File: config.mk
export PLATFORM = ihp-sg13g2
export DESIGN_NAME = alu_issue_stage
export DESIGN_NICKNAME = d
export VERILOG_FILES = /design/src/rtl/alu_pkg.sv /design/src/rtl/operand_forward.sv /design/src/rtl/alu_issue_stage.sv
export SDC_FILE = /design/constraint.sdc
export NUM_CORES = 1
export LEC_CHECK = 0
export BUFFER_PORTS_ARGS = -buffer_cell sg13g2_buf_4
export CAP_MARGIN = 40
export CORE_ASPECT_RATIO = 1.2
export CORE_MARGIN = 20
export CORE_UTILIZATION = 43
export DETAILED_ROUTE_END_ITERATION = 8
export GPL_ROUTABILITY_DRIVEN = 1
export HOLD_SLACK_MARGIN = 0.06
export PLACE_DENSITY = 0.75
export SLEW_MARGIN = 20
export SYNTH_ARGS = -nofsm -noshare
export SYNTH_HDL_FRONTEND = slang
export SYNTH_SLANG_ARGS = --single-unit
File: constraint.sdc
create_clock -name clk -period 1.8 [get_ports clk]
set_input_delay 0.27 -clock clk [delete_from_list [all_inputs] [get_ports clk]]
set_output_delay 0.27 -clock clk [all_outputs]
set_load 0.01 [all_outputs]
File: src/rtl/alu_pkg.sv
`default_nettype none
// alu_pkg: ALU control encodings, register-index width and issue-stage state type.
package alu_pkg;

  localparam int REG_IDX_W = 5;

  localparam logic [3:0] ALU_AND   = 4'b0000;
  localparam logic [3:0] ALU_OR    = 4'b0001;
  localparam logic [3:0] ALU_ADD   = 4'b0010;
  localparam logic [3:0] ALU_MUL   = 4'b0011;
  localparam logic [3:0] ALU_AUIPC = 4'b0100;
  localparam logic [3:0] ALU_SUB   = 4'b0101;
  localparam logic [3:0] ALU_BEQ   = 4'b0110;
  localparam logic [3:0] ALU_SLL   = 4'b0111;
  localparam logic [3:0] ALU_SLTI  = 4'b1000;
  localparam logic [3:0] ALU_NOP   = 4'b1111;

  typedef enum logic {
    ST_EMPTY = 1'b0,
    ST_FULL  = 1'b1
  } stage_state_t;

endpackage
`default_nettype wire

File: src/rtl/operand_forward.sv
`default_nettype none
// operand_forward: resolves one source operand through the EX/WB bypass network
// and flags a use of a not-yet-available load result.
module operand_forward
  import alu_pkg::*;
#(
  parameter int WIDTH = 31
) (
  input  logic [REG_IDX_W-1:0] i_idx,
  input  logic                 i_used,
  input  logic [WIDTH:0]       i_rf_data,
  input  logic                 i_ex_valid,
  input  logic                 i_ex_is_load,
  input  logic [REG_IDX_W-1:0] i_ex_rd,
  input  logic [WIDTH:0]       i_ex_data,
  input  logic                 i_wb_valid,
  input  logic [REG_IDX_W-1:0] i_wb_rd,
  input  logic [WIDTH:0]       i_wb_data,
  output logic [WIDTH:0]       o_data,
  output logic                 o_load_hit
);

  always_comb begin
    o_data = i_rf_data;
    if (i_idx == '0) begin
      o_data = '0;
    end else if (i_ex_valid && !i_ex_is_load && (i_ex_rd == i_idx)) begin
      o_data = i_ex_data;
    end else if (i_wb_valid && (i_wb_rd == i_idx)) begin
      o_data = i_wb_data;
    end
  end

  // A load in EX has no data yet; the consumer must wait one cycle.
  assign o_load_hit = i_used && i_ex_valid && i_ex_is_load &&
                      (i_ex_rd != '0) && (i_ex_rd == i_idx);

endmodule
`default_nettype wire

File: src/rtl/alu_issue_stage.sv
`default_nettype none
// alu_issue_stage: single-entry operand-select/forwarding register feeding the ALU,
// with load-use stall, flush and full-throughput valid/ready handshake.
module alu_issue_stage
  import alu_pkg::*;
#(
  parameter int WIDTH = 31
) (
  input  logic                        clk,
  input  logic                        reset,
  input  logic                        IN_VALID,
  output logic                        IN_READY,
  input  logic [WIDTH:0]              IN_PC,
  input  logic [WIDTH:0]              IN_RS1_DATA,
  input  logic [WIDTH:0]              IN_RS2_DATA,
  input  logic [REG_IDX_W-1:0]        IN_RS1,
  input  logic [REG_IDX_W-1:0]        IN_RS2,
  input  logic [REG_IDX_W-1:0]        IN_RD,
  input  logic [WIDTH:0]              IN_IMM,
  input  logic                        IN_USE_PC,
  input  logic                        IN_USE_IMM,
  input  logic [3:0]                  IN_CONTROL,
  input  logic                        IN_IS_LOAD,
  input  logic                        FLUSH,
  input  logic                        FWD_EX_VALID,
  input  logic                        FWD_EX_IS_LOAD,
  input  logic [REG_IDX_W-1:0]        FWD_EX_RD,
  input  logic [WIDTH:0]              FWD_EX_DATA,
  input  logic                        FWD_WB_VALID,
  input  logic [REG_IDX_W-1:0]        FWD_WB_RD,
  input  logic [WIDTH:0]              FWD_WB_DATA,
  input  logic                        OUT_READY,
  output logic                        OUT_VALID,
  output logic signed [WIDTH:0]       A,
  output logic signed [WIDTH:0]       B,
  output logic [3:0]                  REG_CONTROL,
  output logic [REG_IDX_W-1:0]        OUT_RD,
  output logic                        OUT_IS_LOAD
);

  stage_state_t          r_state;
  stage_state_t          w_state_next;
  logic [WIDTH:0]        w_rs1_fwd;
  logic [WIDTH:0]        w_rs2_fwd;
  logic                  w_rs1_load_hit;
  logic                  w_rs2_load_hit;
  logic                  w_hazard;
  logic                  w_capture;
  logic signed [WIDTH:0] r_a;
  logic signed [WIDTH:0] r_b;
  logic [3:0]            r_control;
  logic [REG_IDX_W-1:0]  r_rd;
  logic                  r_is_load;

  operand_forward #(.WIDTH(WIDTH)) u_fwd_rs1 (
    .i_idx        (IN_RS1),
    .i_used       (!IN_USE_PC),
    .i_rf_data    (IN_RS1_DATA),
    .i_ex_valid   (FWD_EX_VALID),
    .i_ex_is_load (FWD_EX_IS_LOAD),
    .i_ex_rd      (FWD_EX_RD),
    .i_ex_data    (FWD_EX_DATA),
    .i_wb_valid   (FWD_WB_VALID),
    .i_wb_rd      (FWD_WB_RD),
    .i_wb_data    (FWD_WB_DATA),
    .o_data       (w_rs1_fwd),
    .o_load_hit   (w_rs1_load_hit)
  );

  operand_forward #(.WIDTH(WIDTH)) u_fwd_rs2 (
    .i_idx        (IN_RS2),
    .i_used       (!IN_USE_IMM),
    .i_rf_data    (IN_RS2_DATA),
    .i_ex_valid   (FWD_EX_VALID),
    .i_ex_is_load (FWD_EX_IS_LOAD),
    .i_ex_rd      (FWD_EX_RD),
    .i_ex_data    (FWD_EX_DATA),
    .i_wb_valid   (FWD_WB_VALID),
    .i_wb_rd      (FWD_WB_RD),
    .i_wb_data    (FWD_WB_DATA),
    .o_data       (w_rs2_fwd),
    .o_load_hit   (w_rs2_load_hit)
  );

  assign w_hazard  = IN_VALID && (w_rs1_load_hit || w_rs2_load_hit);
  assign OUT_VALID = (r_state == ST_FULL);
  assign IN_READY  = (!OUT_VALID || OUT_READY) && !w_hazard && !FLUSH;
  assign w_capture = IN_VALID && IN_READY;

  always_ff @(posedge clk or posedge reset) begin
    if (reset) begin
      r_state <= ST_EMPTY;
    end else begin
      r_state <= w_state_next;
    end
  end

  // Flush dominates; a capture keeps the stage FULL even while draining.
  always_comb begin
    w_state_next = r_state;
    if (FLUSH) begin
      w_state_next = ST_EMPTY;
    end else if (w_capture) begin
      w_state_next = ST_FULL;
    end else if ((r_state == ST_FULL) && OUT_READY) begin
      w_state_next = ST_EMPTY;
    end
  end

  always_ff @(posedge clk or posedge reset) begin
    if (reset) begin
      r_a       <= '0;
      r_b       <= '0;
      r_control <= ALU_NOP;
      r_rd      <= '0;
      r_is_load <= 1'b0;
    end else if (w_capture) begin
      r_a       <= IN_USE_PC  ? IN_PC  : w_rs1_fwd;
      r_b       <= IN_USE_IMM ? IN_IMM : w_rs2_fwd;
      r_control <= IN_CONTROL;
      r_rd      <= IN_RD;
      r_is_load <= IN_IS_LOAD;
    end
  end

  assign A           = r_a;
  assign B           = r_b;
  assign REG_CONTROL = r_control;
  assign OUT_RD      = r_rd;
  assign OUT_IS_LOAD = r_is_load;

endmodule
`default_nettype wire

# ---- Word level (Yosys, flattened, before mapping)
# Cells that the tools add are included.
dict set report word_totals {
  input_bits 232
  mem_count 0
  output_inout_bits 76
  wordCells 51
  latchBits 0
  mem_bits_ro 0
  reg_bits 75
  mem_bits_rw 0
}
dict set report classes {
  reduce_logical 30
  n_eq_ne 4
  n_lt_le_gt_ge 0
  addsub 0
  multipliers 0
  shift 0
  div 0
  n_mux 11
  n_bitwise 0
}
# op n
set ops {}
lappend ops {{$mux W32} 8}
lappend ops {{$eq A5 B5 Y1} 4}
lappend ops {{$logic_and A1 B1 Y1} 18}
lappend ops {{$logic_not A5 Y1} 2}
lappend ops {{$logic_not A1 Y1} 6}
lappend ops {{$reduce_bool A5 Y1} 1}
lappend ops {{$mux W1} 3}
lappend ops {{$reduce_bool A3 Y1} 1}
lappend ops {{$logic_or A1 B1 Y1} 2}

# ---- Logic depth before layout (Yosys ltp)
# Gate-level depths: netlist (run 1).
dict set report depth {
  depth_word 13
  mapped_depth 9
  mapped_depth_nobuf 6
}

# ---- By module
# A second synthesis (run 1) with hierarchy kept.
dict set report hier_totals {
  hier_cells 678
  area_unflattened_um2 11326.7
}
# mod cells_each n_inst seq_area_each_um2 area_each_um2
set by_module_without_submodules {}
lappend by_module_without_submodules {alu_issue_stage 248 1 3674.2 6691.5}
lappend by_module_without_submodules {operand_forward 215 2 0.0 2317.6}

# ---- Least setup slack after synthesis (run 1)
# Ideal clock, no wire load.
dict set report synth_path {
  path_type {in2reg}
  from {input port FWD_WB_RD[1]}
  to {register r_a[16], in the netlist A[16]}
  path_buffers 2
  required_time_ns 1.669
  path_slack_ns 0.557
  setup_ns 0.131
  cell_stages 8
  arrival_ns 1.111
  cell_sequence {xor2_1 nor4_2 and3_1 buf_8 buf_16 mux2_1 o21ai_1 a22oi_1}
}
dict set report synth_via {
  elab_chain_len 6
}
# element line
set synth_lines {}
lappend synth_lines {{start: declaration} alu_issue_stage.sv:30} ;# input logic [REG_IDX_W-1:0] FWD_WB_RD,
lappend synth_lines {{$eq A5 B5 Y1} operand_forward.sv:29} ;# end else if (i_wb_valid && (i_wb_rd == i_idx)) begin
lappend synth_lines {{$logic_and A1 B1 Y1} operand_forward.sv:29}
lappend synth_lines {{$mux W32} operand_forward.sv:29}
lappend synth_lines {{$mux W32} operand_forward.sv:27} ;# end else if (i_ex_valid && !i_ex_is_load && (i_ex_rd == i_idx)) begin
lappend synth_lines {{$mux W32} operand_forward.sv:25} ;# if (i_idx == '0) begin
lappend synth_lines {{$mux W32} alu_issue_stage.sv:118} ;# r_a <= IN_USE_PC ? IN_PC : w_rs1_fwd;
lappend synth_lines {{end signal: assignment} alu_issue_stage.sv:118}
lappend synth_lines {{end: declaration} alu_issue_stage.sv:49} ;# logic signed [WIDTH:0] r_a;
# No other way between the ends.
# A chain may end at the register's enable or synchronous reset.

# ---- Worst setup path after layout (run 1)
dict set report layout_path {
  from {input port FWD_EX_RD[1]}
  to {output port IN_READY}
}
dict set report layout_via {
  elab_chain_len 8
  word_cells_on_any_way 12
  cone_classes {eq/ne (2); reduce/logical (10)}
}
# element line
set layout_lines {}
lappend layout_lines {{start: declaration} alu_issue_stage.sv:27} ;# input logic [REG_IDX_W-1:0] FWD_EX_RD,
lappend layout_lines {{$reduce_bool A5 Y1} operand_forward.sv:36} ;# (i_ex_rd != '0) && (i_ex_rd == i_idx);
lappend layout_lines {{$logic_and A1 B1 Y1} operand_forward.sv:35} ;# assign o_load_hit = i_used && i_ex_valid && i_ex_is_load &&
lappend layout_lines {{$logic_and A1 B1 Y1} operand_forward.sv:36}
lappend layout_lines {{$logic_or A1 B1 Y1 *} alu_issue_stage.sv:85} ;# assign w_hazard = IN_VALID && (w_rs1_load_hit || w_rs2_load_hit);
lappend layout_lines {{$logic_and A1 B1 Y1 *} alu_issue_stage.sv:85}
lappend layout_lines {{$logic_not A1 Y1 *} alu_issue_stage.sv:87} ;# assign IN_READY = (!OUT_VALID || OUT_READY) && !w_hazard && !FLUSH;
lappend layout_lines {{$logic_and A1 B1 Y1 * (2 in series)} alu_issue_stage.sv:87}
lappend layout_lines {{end: declaration} alu_issue_stage.sv:12} ;# output logic IN_READY,
# Every way passes the cells marked *; elsewhere a longest branch is shown, timed or not.

==> impl_metrics.csv, run 1 <==
group,metric,value,unit
status,status,"complete, but fails checks",
status,violated_checks,"fanout limit",
min_path,min_path_type,"in2reg",
synth,syn-instance-count,703,
pwr,powerDensity,365,nW/um^2
min_path,timing.hold.worst.start,"IN_CONTROL[2]",
setup_path,critical_path.reg2reg.endpoint,"B[11]",
clock_tree,htree_levels,4,
synth,syn_avg_cell_area,16.1,um^2
synth,synth_cell_type_count,26,
pwr,power.static_leakage,731,nW
synth,synth_seq_area_share,32.5,%
timing,post-route-period-util,76.1,%
timing,timing_max_transition_violations_final,0,
setup_path,critPathMostFrequentCell,"sg13g2_buf_4",
timing,report.final.hold_viol_count,0,
setup_path,critical_path.endpoint_type,"primary output",
clock_tree,cts_max_path_buffers,2,
clock_tree,cts_repair_resize_count,0,
clock_tree,clk_pin_slew_worst_paths,0.03,ns
timing,clock-skew-final,0.0107,ns
finish,final_net_count,1308,
floorplanning,floorplan.initialDensity,44.0,%
timing,worst-slew-pin-transition,0.302,ns
detailed_routing,dr.first_iter.drc_count,459,
setup_path,cp_top_family,"simple AND/OR/NAND/NOR gates",
grt,initial_antenna_violation_count,0,
timing,final-setup-viol-count,0,
finish,fin_cells,1079,
setup_path,crit_path_max_incr_delay,0.15,ns
detailed_routing,wl_per_cell,34.3,um
timing,slew_headroom,87.9,%
synth,ys_seq_elements,75,
detailed_routing,drcViolationCount,0,
grt,first_global_vias,7050,
detailed_routing,postRouteAntennaNets,0,
clock_tree,cts_tree,"done",
floorplanning,tapcell.inserted,0,
placed_design,placed_cells,1057,
clock_tree,cts_setup_buffers,0,
grt,grt_first_pass_wirelength,54.0,mm
placed_design,portBuffers,307,
detailed_routing,detailroute.via_count,6621,
detailed_routing,vias_per_cell,6.14,
setup_path,setup.worst_path.class,"in2out",
min_path,min_delay_path_depth,2,
synth,post_synth_instance_area,11300,um^2
min_path,hold_path_end,"REG_CONTROL[2]",
clock_tree,cts_num_sinks,75,
clock_tree,cts-buffers-inserted,17,
placed_design,place.detailed.hpwl,31.3,mm
floorplanning,chipWidth,188,um
pwr,vdd.ir_drop.worst,0.00803,V
setup_path,timing.critical_path.from,"FWD_EX_RD[1]",
floorplanning,row_count,46,
clock_tree,clk-insertion-delay-late,0.30,ns
timing,post-route-min-period,1.37,ns
timing,finalSetupTns,0,ns
finish,diodes,0,
setup_path,slowest_stage_cell_on_the_critical_path,"sg13g2_xor2_1",
clock_tree,cts_root_buf,"sg13g2_buf_8",
pwr,finalPower,5.91,mW
setup_path,timing.critical_path.fanout_max,5,
clock_tree,postCtsHoldBufs,0,
finish,drive_above_1_share,37.3,%
timing,fanout_violations,1,
floorplanning,die-height,218,um
timing,fmaxAchievable,730,MHz
detailed_routing,firstDrtPassIters,5,
finish,area_growth_syn_to_layout,43.1,%
grt,global_route.overflow_total,0,
placed_design,gp_congestion,0.618,
setup_path,cp_bufs_invs,2,
floorplanning,ios,308,
setup_path,r2r-start,"OUT_VALID",
setup_path,worstSetupStartpointType,"input port",
synth,syn_nets,935,
finish,final_core_occ,63.0,%
setup_path,ordered_cell_list_for_the_critical_path,"buf_4, xor2_1, nor3_2, a22oi_1, nor2_2, nor3_1, buf_4",
grt,groute.usage.overall,12.0,%
synth,yosys_warnings,1,
setup_path,r2r_slack,0.44,ns
floorplanning,die-area,40900,um^2
run,cap_violations,0,
detailed_routing,detail_route.wirelength,37.0,mm
grt,grt_max_degree,17,
setup_path,critical_path_required,1.53,ns
setup_path,arrival_time_at_the_worst_endpoint,1.10,ns
timing,grt_setup_unrepaired,"false",
floorplanning,placeableCoreArea,25700,um^2
setup_path,worst_r2r_path_depth,6,
-- where the power goes --
group | switching [mW] | internal, mW
logic | 0.573 | 0.758
registers | 0.101 | 2.54
clock network | 0.600 | 1.34
total | 1.27 | 4.64
-- synth_stat cells, drive strengths merged --
master	n	share of area (%)
and2	68	5.5
a22oi	65	6.2
nand4	1	0.096
mux2	70	11
nor3	5	0.59
a21oi	64	5.1
or4	2	0.26
xor2	18	2.3
o21ai	71	5.7
nor2b	2	0.16
xnor2	2	0.26
inv	71	3.4
nor2	36	2.3
nand2	5	0.32
and3	2	0.22
nand2b	4	0.32
dfrbpq	75	32
buf	75	12
nor4	67	11
-- flip-flops by register name (all words and copies together), names as in the netlist --
register,flops
A,32
REG_CONTROL,4
B,32
OUT_VALID,1
OUT_IS_LOAD,1
OUT_RD,5
-- cell usage in the layout, fill, tap and decap left out --
cell and instances:
sg13g2_buf_4 315, sg13g2_buf_1 99, sg13g2_inv_1 76, sg13g2_dfrbpq_1 75, sg13g2_o21ai_1 71, sg13g2_mux2_1 70, sg13g2_and2_1 68, sg13g2_a22oi_1 65
sg13g2_a21oi_1 64, sg13g2_nor4_2 52, sg13g2_nor2_1 35, sg13g2_xor2_1 18, sg13g2_buf_16 16, sg13g2_nor4_1 15, sg13g2_buf_2 13, sg13g2_nand2_1 5
sg13g2_nand2b_1 4, sg13g2_nor3_2 3, sg13g2_buf_8 3, sg13g2_nor3_1 2, sg13g2_nor2b_1 2, sg13g2_xnor2_1 2, sg13g2_and3_1 2, sg13g2_or4_1 2
sg13g2_nand4_1 1, sg13g2_nor2_2 1
-- how the worst max path moves through the flow --
stage                           to  slack, ns  cells past startpoint
after floorplan               A[0]       0.02                      1
after global placement       B[22]       0.17                      8
after detailed placement     B[24]       0.12                      8
after CTS                 IN_READY       0.43                      7
after global routing          B[7]       0.32                      7
final                     IN_READY       0.43                      7
-- per-stage QoR --
step	hold slack, ns	setup slack (ns)	cell area (um^2)
floorplan	0.262	0.0177	11300
global placement	0.271	0.172	15400
detailed placement	0.276	0.120	15400
CTS	0.107	0.435	16200
global route	0.0929	0.322	16200
finish	0.125	0.431	16200
-- per-layer routing --
layer   track usage [%]  wire [um]
Metal5                0          0
Metal4            0.469       1510
Metal3             18.2      15900
Metal2             30.6      19600
-- cell type report --
type,count,area [um^2]
fillers,1363,9520
multi-input cells,482,5890
repair buffers,429,5460
flip-flops and latches,75,3670
clock buffers,17,749
inverters,71,386
clock inverters,5,27.2
-- cells by family after synthesis --
kind of cell,count (synthesis),share of synthesized area (%)
compound gates,200,17.1
simple gates,192,21.2
buf+inv,146,15.4
flops,75,32.5
mux,70,11.2
xor+xnor,20,2.57
Power figures use the tool's default switching activity.
==> run 2: changes to the inputs <==
==> constraint.sdc (replaced) <==
create_clock -name clk -period 1.25 [get_ports clk]
set_input_delay 0.1875 -clock clk [delete_from_list [all_inputs] [get_ports clk]]
set_output_delay 0.1875 -clock clk [all_outputs]
set_load 0.01 [all_outputs]
==> run 2 against run 1 <==
The run still ends with fanout limit unresolved. Routed wire length is 0.57% higher. Clock power increased by 45%. Hold slack worse by 0.033 ns. Design area grew 8.1%. Non-clock buffer count rose by 45. Clock skew down 0.0063 ns. Critical endpoint is now A[0]. Highest routed layer is now Metal5.
==> impl_metrics.csv, run 2 (synthesized netlist as in run 1, its figures left out) <==
group,metric,value,unit
clock_tree,htree_levels,4,
detailed_routing,detailroute.via_count,6747,
setup_path,cp_top_family,"buffers and inverters",
timing,post-route-period-util,97.5,%
clock_tree,cts_num_sinks,75,
grt,groute.usage.overall,11.9,%
pwr,vdd.ir_drop.worst,0.00860,V
grt,initial_antenna_violation_count,0,
timing,fmaxAchievable,821,MHz
timing,report.final.hold_viol_count,0,
finish,drive_above_1_share,41.7,%
floorplanning,die-area,40900,um^2
grt,grt_max_degree,17,
finish,most_common_cell_after_layout_fill_and_taps_aside,"sg13g2_buf_4",
setup_path,ordered_cell_list_for_the_critical_path,"buf_4, buf_4, xor2_1, nor3_2, a22oi_1, nor2_2, buf_1, buf_4, buf_4, nor4_2, a22oi_1",
floorplanning,tapcell.inserted,0,
detailed_routing,drcViolationCount,0,
grt,global_route.overflow_total,0,
floorplanning,floorplan.initialDensity,44.0,%
setup_path,setup.worst_path.class,"in2reg",
timing,final-setup-viol-count,0,
clock_tree,cts_root_buf,"sg13g2_buf_8",
finish,fin_cells,1124,
detailed_routing,vias_per_cell,6.00,
setup_path,worstSetupStartpointType,"input port",
placed_design,place.detailed.hpwl,31.6,mm
detailed_routing,dr.first_iter.drc_count,407,
setup_path,critPathMostFrequentCell,"sg13g2_buf_4",
min_path,timing.hold.worst.start,"IN_RD[1]",
setup_path,critical_path.endpoint_type,"register",
timing,post-route-min-period,1.22,ns
detailed_routing,firstDrtPassIters,5,
setup_path,timing.critical_path.from,"IN_RS1[3]",
finish,layout_common_cells,"sg13g2_buf_4 (319), sg13g2_buf_1 (76), sg13g2_dfrbpq_1 (75), sg13g2_inv_1 (75), sg13g2_o21ai_1 (71)",
floorplanning,row_count,46,
clock_tree,clk_pin_slew_worst_paths,0.03,ns
setup_path,crit_path_max_incr_delay,0.15,ns
setup_path,critical_path.reg2reg.endpoint,"A[25]",
floorplanning,placeableCoreArea,25700,um^2
setup_path,timing.critical_path.fanout_max,8,
finish,area_growth_syn_to_layout,54.7,%
setup_path,r2r-start,"OUT_VALID",
timing,finalSetupTns,0,ns
status,status,"complete, but fails checks",
setup_path,worst_r2r_path_depth,6,
setup_path,critical_path_required,1.41,ns
detailed_routing,wl_per_cell,33.1,um
clock_tree,cts_max_path_buffers,2,
finish,final_net_count,1353,
min_path,min_delay_path_depth,2,
status,violated_checks,"fanout limit",
floorplanning,chipWidth,188,um
timing,timing_max_transition_violations_final,0,
setup_path,cp_bufs_invs,5,
min_path,hold_path_end,"OUT_RD[1]",
detailed_routing,detail_route.wirelength,37.2,mm
finish,diodes,0,
placed_design,placed_cells,1084,
run,cap_violations,0,
setup_path,slowest_stage_cell_on_the_critical_path,"sg13g2_a22oi_1",
grt,grt_first_pass_wirelength,53.7,mm
clock_tree,clk-insertion-delay-late,0.30,ns
min_path,min_path_type,"in2reg",
setup_path,arrival_time_at_the_worst_endpoint,1.38,ns
clock_tree,cts_tree,"done",
timing,slew_headroom,89.5,%
placed_design,portBuffers,307,
clock_tree,cts-buffers-inserted,17,
detailed_routing,postRouteAntennaNets,0,
floorplanning,ios,308,
timing,fanout_violations,1,
pwr,powerDensity,495,nW/um^2
setup_path,r2r_slack,0.21,ns
timing,worst-slew-pin-transition,0.265,ns
placed_design,gp_congestion,0.614,
floorplanning,die-height,218,um
grt,first_global_vias,7021,
pwr,power.static_leakage,698,nW
timing,clock-skew-final,0.00446,ns
-- run 2: metrics by stage --
stage	setup WS [ns]	area [um^2]	utilization [%]	hold slack, ns	total power, mW
floorplan	0.0897	11300	-	0.262	4.59
global placement	-0.150	16400	63.7	0.271	5.80
detailed placement	-0.176	16400	63.7	0.276	5.83
CTS	0.0000858	17400	67.6	0.0628	8.68
global route	-0.0304	17500	68.1	0.0632	8.95
finish	0.0317	17500	68.1	0.0918	8.67
-- run 2: what timing repair did --
| item | in CTS | in global routing |
|---|---|---|
| endpoints found under the setup margin | 1 | 73 |
| resized for setup | 7 | 13 |
| endpoints found under the hold margin | 8 | 0 |
| setup buffers | 9 | 10 |
| pin swaps | 8 | 16 |
| hold buffers | 8 | 0 |
-- run 2: worst max-delay path by stage --
stage                     endpoint  cells after the start
after detailed placement     B[28]                      9
after CTS                    B[31]                     13
after global placement       B[20]                      9
final                         A[0]                     11
after global routing          A[0]                     11
after floorplan              A[16]                      8
-- run 2: metal layers --
layer	GRT usage, %	wire length (um)	vias up
Metal1	-	-	3379
Metal2	30.7	20100	3157
Metal3	18.0	15600	207
Metal4	0.316	1410	4
Metal5	0	16	-
-- run 2: area by class of cell --
| type | instances | area, um^2 |
|---|---|---|
| Multi-Input combinational cell | 482 | 5910 |
| Sequential cell | 75 | 3670 |
| Fill cell | 1208 | 8210 |
| Clock buffer | 17 | 749 |
| Timing Repair Buffer | 474 | 6740 |
| Inverter | 71 | 388 |
| Clock inverter | 5 | 27.2 |
-- run 2: power breakdown --
part	total, mW	internal (mW)	switching [mW]
clock network	2.81	1.93	0.884
registers	3.81	3.66	0.148
logic	2.05	1.20	0.844
==> run 3: changes to the inputs <==
==> constraint.sdc (replaced) <==
create_clock -name clk -period 1.1 [get_ports clk]
set_input_delay 0.165 -clock clk [delete_from_list [all_inputs] [get_ports clk]]
set_output_delay 0.165 -clock clk [all_outputs]
set_load 0.01 [all_outputs]
==> run 3 against run 2 <==
The run ends with fanout limit, setup timing unresolved. Sequential power is 14% higher. Register-to-register slack got worse by 0.12 ns. Clock power grew 13%. Design area increased by 3.2%. Clock-buffer cell count unchanged. Largest power group unchanged. Highest routed layer unchanged.
==> impl_metrics.csv, run 3 (synthesized netlist as in run 1, its figures left out) <==
group,metric,value,unit
finish,final_core_occ,70.2,%
pwr,powerDensity,551,nW/um^2
detailed_routing,dr.first_iter.drc_count,600,
setup_path,arrival_time_at_the_worst_endpoint,1.28,ns
floorplanning,floorplan.initialDensity,44.0,%
timing,report.final.hold_viol_count,0,
setup_path,slowest_stage_cell_on_the_critical_path,"sg13g2_and3_2",
pwr,pwr-share-clk,32.0,%
pwr,combPwrFrac,24.4,%
finish,drive_above_1_share,43.1,%
timing,layout_setup_ws,-0.0154,ns
floorplanning,chipWidth,188,um
pwr,power.net_switching,2.16,mW
clock_tree,cts_tree,"done",
floorplanning,die-area,40900,um^2
grt,initial_antenna_violation_count,0,
setup_path,ordered_cell_list_for_the_critical_path,"buf_4, xor2_1, nor4_2, and3_2, buf_8, buf_1, mux2_1, o21ai_1, a22oi_1",
setup_path,worstSetupStartpointType,"input port",
timing,final-setup-viol-count,6,
floorplanning,row_count,46,
pwr,power_report.internal_total,7.79,mW
setup_path,setup.worst_path.class,"in2reg",
timing,finalSetupTns,-0.0412,ns
detailed_routing,firstDrtPassIters,5,
clock_tree,clk_pin_slew_worst_paths,0.03,ns
pwr,power.switching_fraction,21.7,%
floorplanning,die-height,218,um
floorplanning,ios,308,
finish,most_common_cell_after_layout_fill_and_taps_aside,"sg13g2_buf_4",
grt,global_route.overflow_total,0,
timing,post-route-min-period,1.12,ns
min_path,min_path_type,"in2reg",
timing,worst-slew-pin-transition,0.264,ns
grt,first_global_vias,7099,
finish,layout_common_cells,"sg13g2_buf_4 (315), sg13g2_dfrbpq_1 (75), sg13g2_inv_1 (75)",
setup_path,timing.critical_path.fanout_max,8,
grt,grt_max_degree,17,
floorplanning,tapcell.inserted,0,
pwr,power.static_leakage,675,nW
setup_path,critical_path_required,1.26,ns
clock_tree,htree_levels,4,
detailed_routing,drcViolationCount,0,
placed_design,portBuffers,307,
setup_path,critical_path.endpoint_type,"register",
timing,timing_max_transition_violations_final,0,
finish,final_net_count,1372,
grt,gr-usage-metal4,0.523,%
floorplanning,placeableCoreArea,25700,um^2
pwr,seq_power_share,43.6,%
clock_tree,clk-insertion-delay-late,0.29,ns
grt,grt_busiest_layer,"Metal2",
timing,fmaxAchievable,897,MHz
grt,grt_first_pass_wirelength,56.5,mm
detailed_routing,postRouteAntennaNets,0,
timing,fanout_violations,1,
setup_path,crit_path_max_incr_delay,0.19,ns
detailed_routing,detailroute.via_count,7051,
clock_tree,cts_root_buf,"sg13g2_buf_8",
finish,diodes,0,
timing,grt_setup_unrepaired,"true",
setup_path,r2r_slack,0.09,ns
run,cap_violations,0,
clock_tree,cts_max_path_buffers,2,
placed_design,placed_cells,1091,
grt,global_route.usage.metal3,17.7,%
finish,area_growth_syn_to_layout,59.7,%
finish,fill_cells,1192,
finish,multiInputGateArea,5920,um^2
detailed_routing,vias_per_cell,6.17,
grt,global_route.usage.metal2,34.0,%
placed_design,place.detailed.hpwl,32.6,mm
detailed_routing,detail_route.wirelength,39.6,mm
status,status,"complete, but fails checks",
status,violated_checks,"fanout limit, setup timing",
clock_tree,cts_num_sinks,75,
detailed_routing,wl_per_cell,34.6,um
timing,clock-skew-final,0.00578,ns
finish,fin_cells,1143,
timing,post-route-period-util,101,%
placed_design,gp_congestion,0.608,
timing,slew_headroom,89.5,%
finish,seqCellArea,3670,um^2
pwr,vdd.ir_drop.worst,0.0151,V
clock_tree,cts-buffers-inserted,17,
grt,groute.usage.overall,12.6,%
==> run 3: power by group through the flow <==
stage                     registers, mW  logic (mW)  clock network (mW)
after floorplan                    4.40       0.824                   0
after global placement             4.35        2.28                   0
after detailed placement           4.36        2.31                   0
after CTS                          4.34        2.38                3.20
after global routing               4.38        2.60                3.33
final                              4.34        2.43                3.18
==> run 3: worst max-delay path, delay by kind of cell <==
kind	cells	cell delay (ns)
and+or+nand+nor	2	0.35
buffers and inverters	3	0.24
AOI/OAI and AO/OA	2	0.24
muxes	1	0.17
xor gates and xnor gates	1	0.10
==> run 3: layout make-up <==
class / count / area share [%]
repair buffers: 493 / 40.4
multi-input cells: 482 / 32.8
flip-flops and latches: 75 / 20.3
clock buffers: 17 / 4.15
inverters: 71 / 2.15
clock inverters: 5 / 0.151
==> run 3: routing by layer <==
| metal | wire (um) | vias up | share of wire [%] |
|---|---|---|---|
| Metal2 | 21300 | 3285 | 54 |
| Metal5 | 31 | - | 0.078 |
| Metal1 | - | 3419 | - |
| Metal4 | 2510 | 8 | 6.3 |
| Metal3 | 15800 | 339 | 40 |
==> run 3: stage by stage <==
step                      setup WS [ns]  hold slack (ns)  power, mW  cell area [um^2]
after floorplan                 -0.0296            0.246       5.23             11300
after global placement           -0.281            0.274       6.63             16500
after detailed placement         -0.314            0.276       6.67             16500
after CTS                       -0.0126           0.0812       9.91             17700
after global routing            -0.0625           0.0929       10.3             18100
final                           -0.0154           0.0960       9.95             18100
==> run 3: path summary, 6_finish.rpt <==
kind / startpoint / to / depth (start not counted)
worst min register to register: REG_CONTROL[1] / REG_CONTROL[1] / 2
worst max-delay path: FWD_WB_RD[4] / B[23] / 9
max in group asynchronous: reset / B[21] / 3
min in group asynchronous: reset / B[25] / 2
worst min-delay path: FLUSH / OUT_VALID / 3
worst max register to register: OUT_VALID / REG_CONTROL[0] / 9
==> run 3: repair_timing <==
item	4_1_cts	5_1_grt
setup endpoints to repair	1	73
resized for setup	15	31
setup buffers	9	16
hold endpoints to repair	10	0
gates cloned	0	0
hold buffers	10	0
pin swaps	10	32
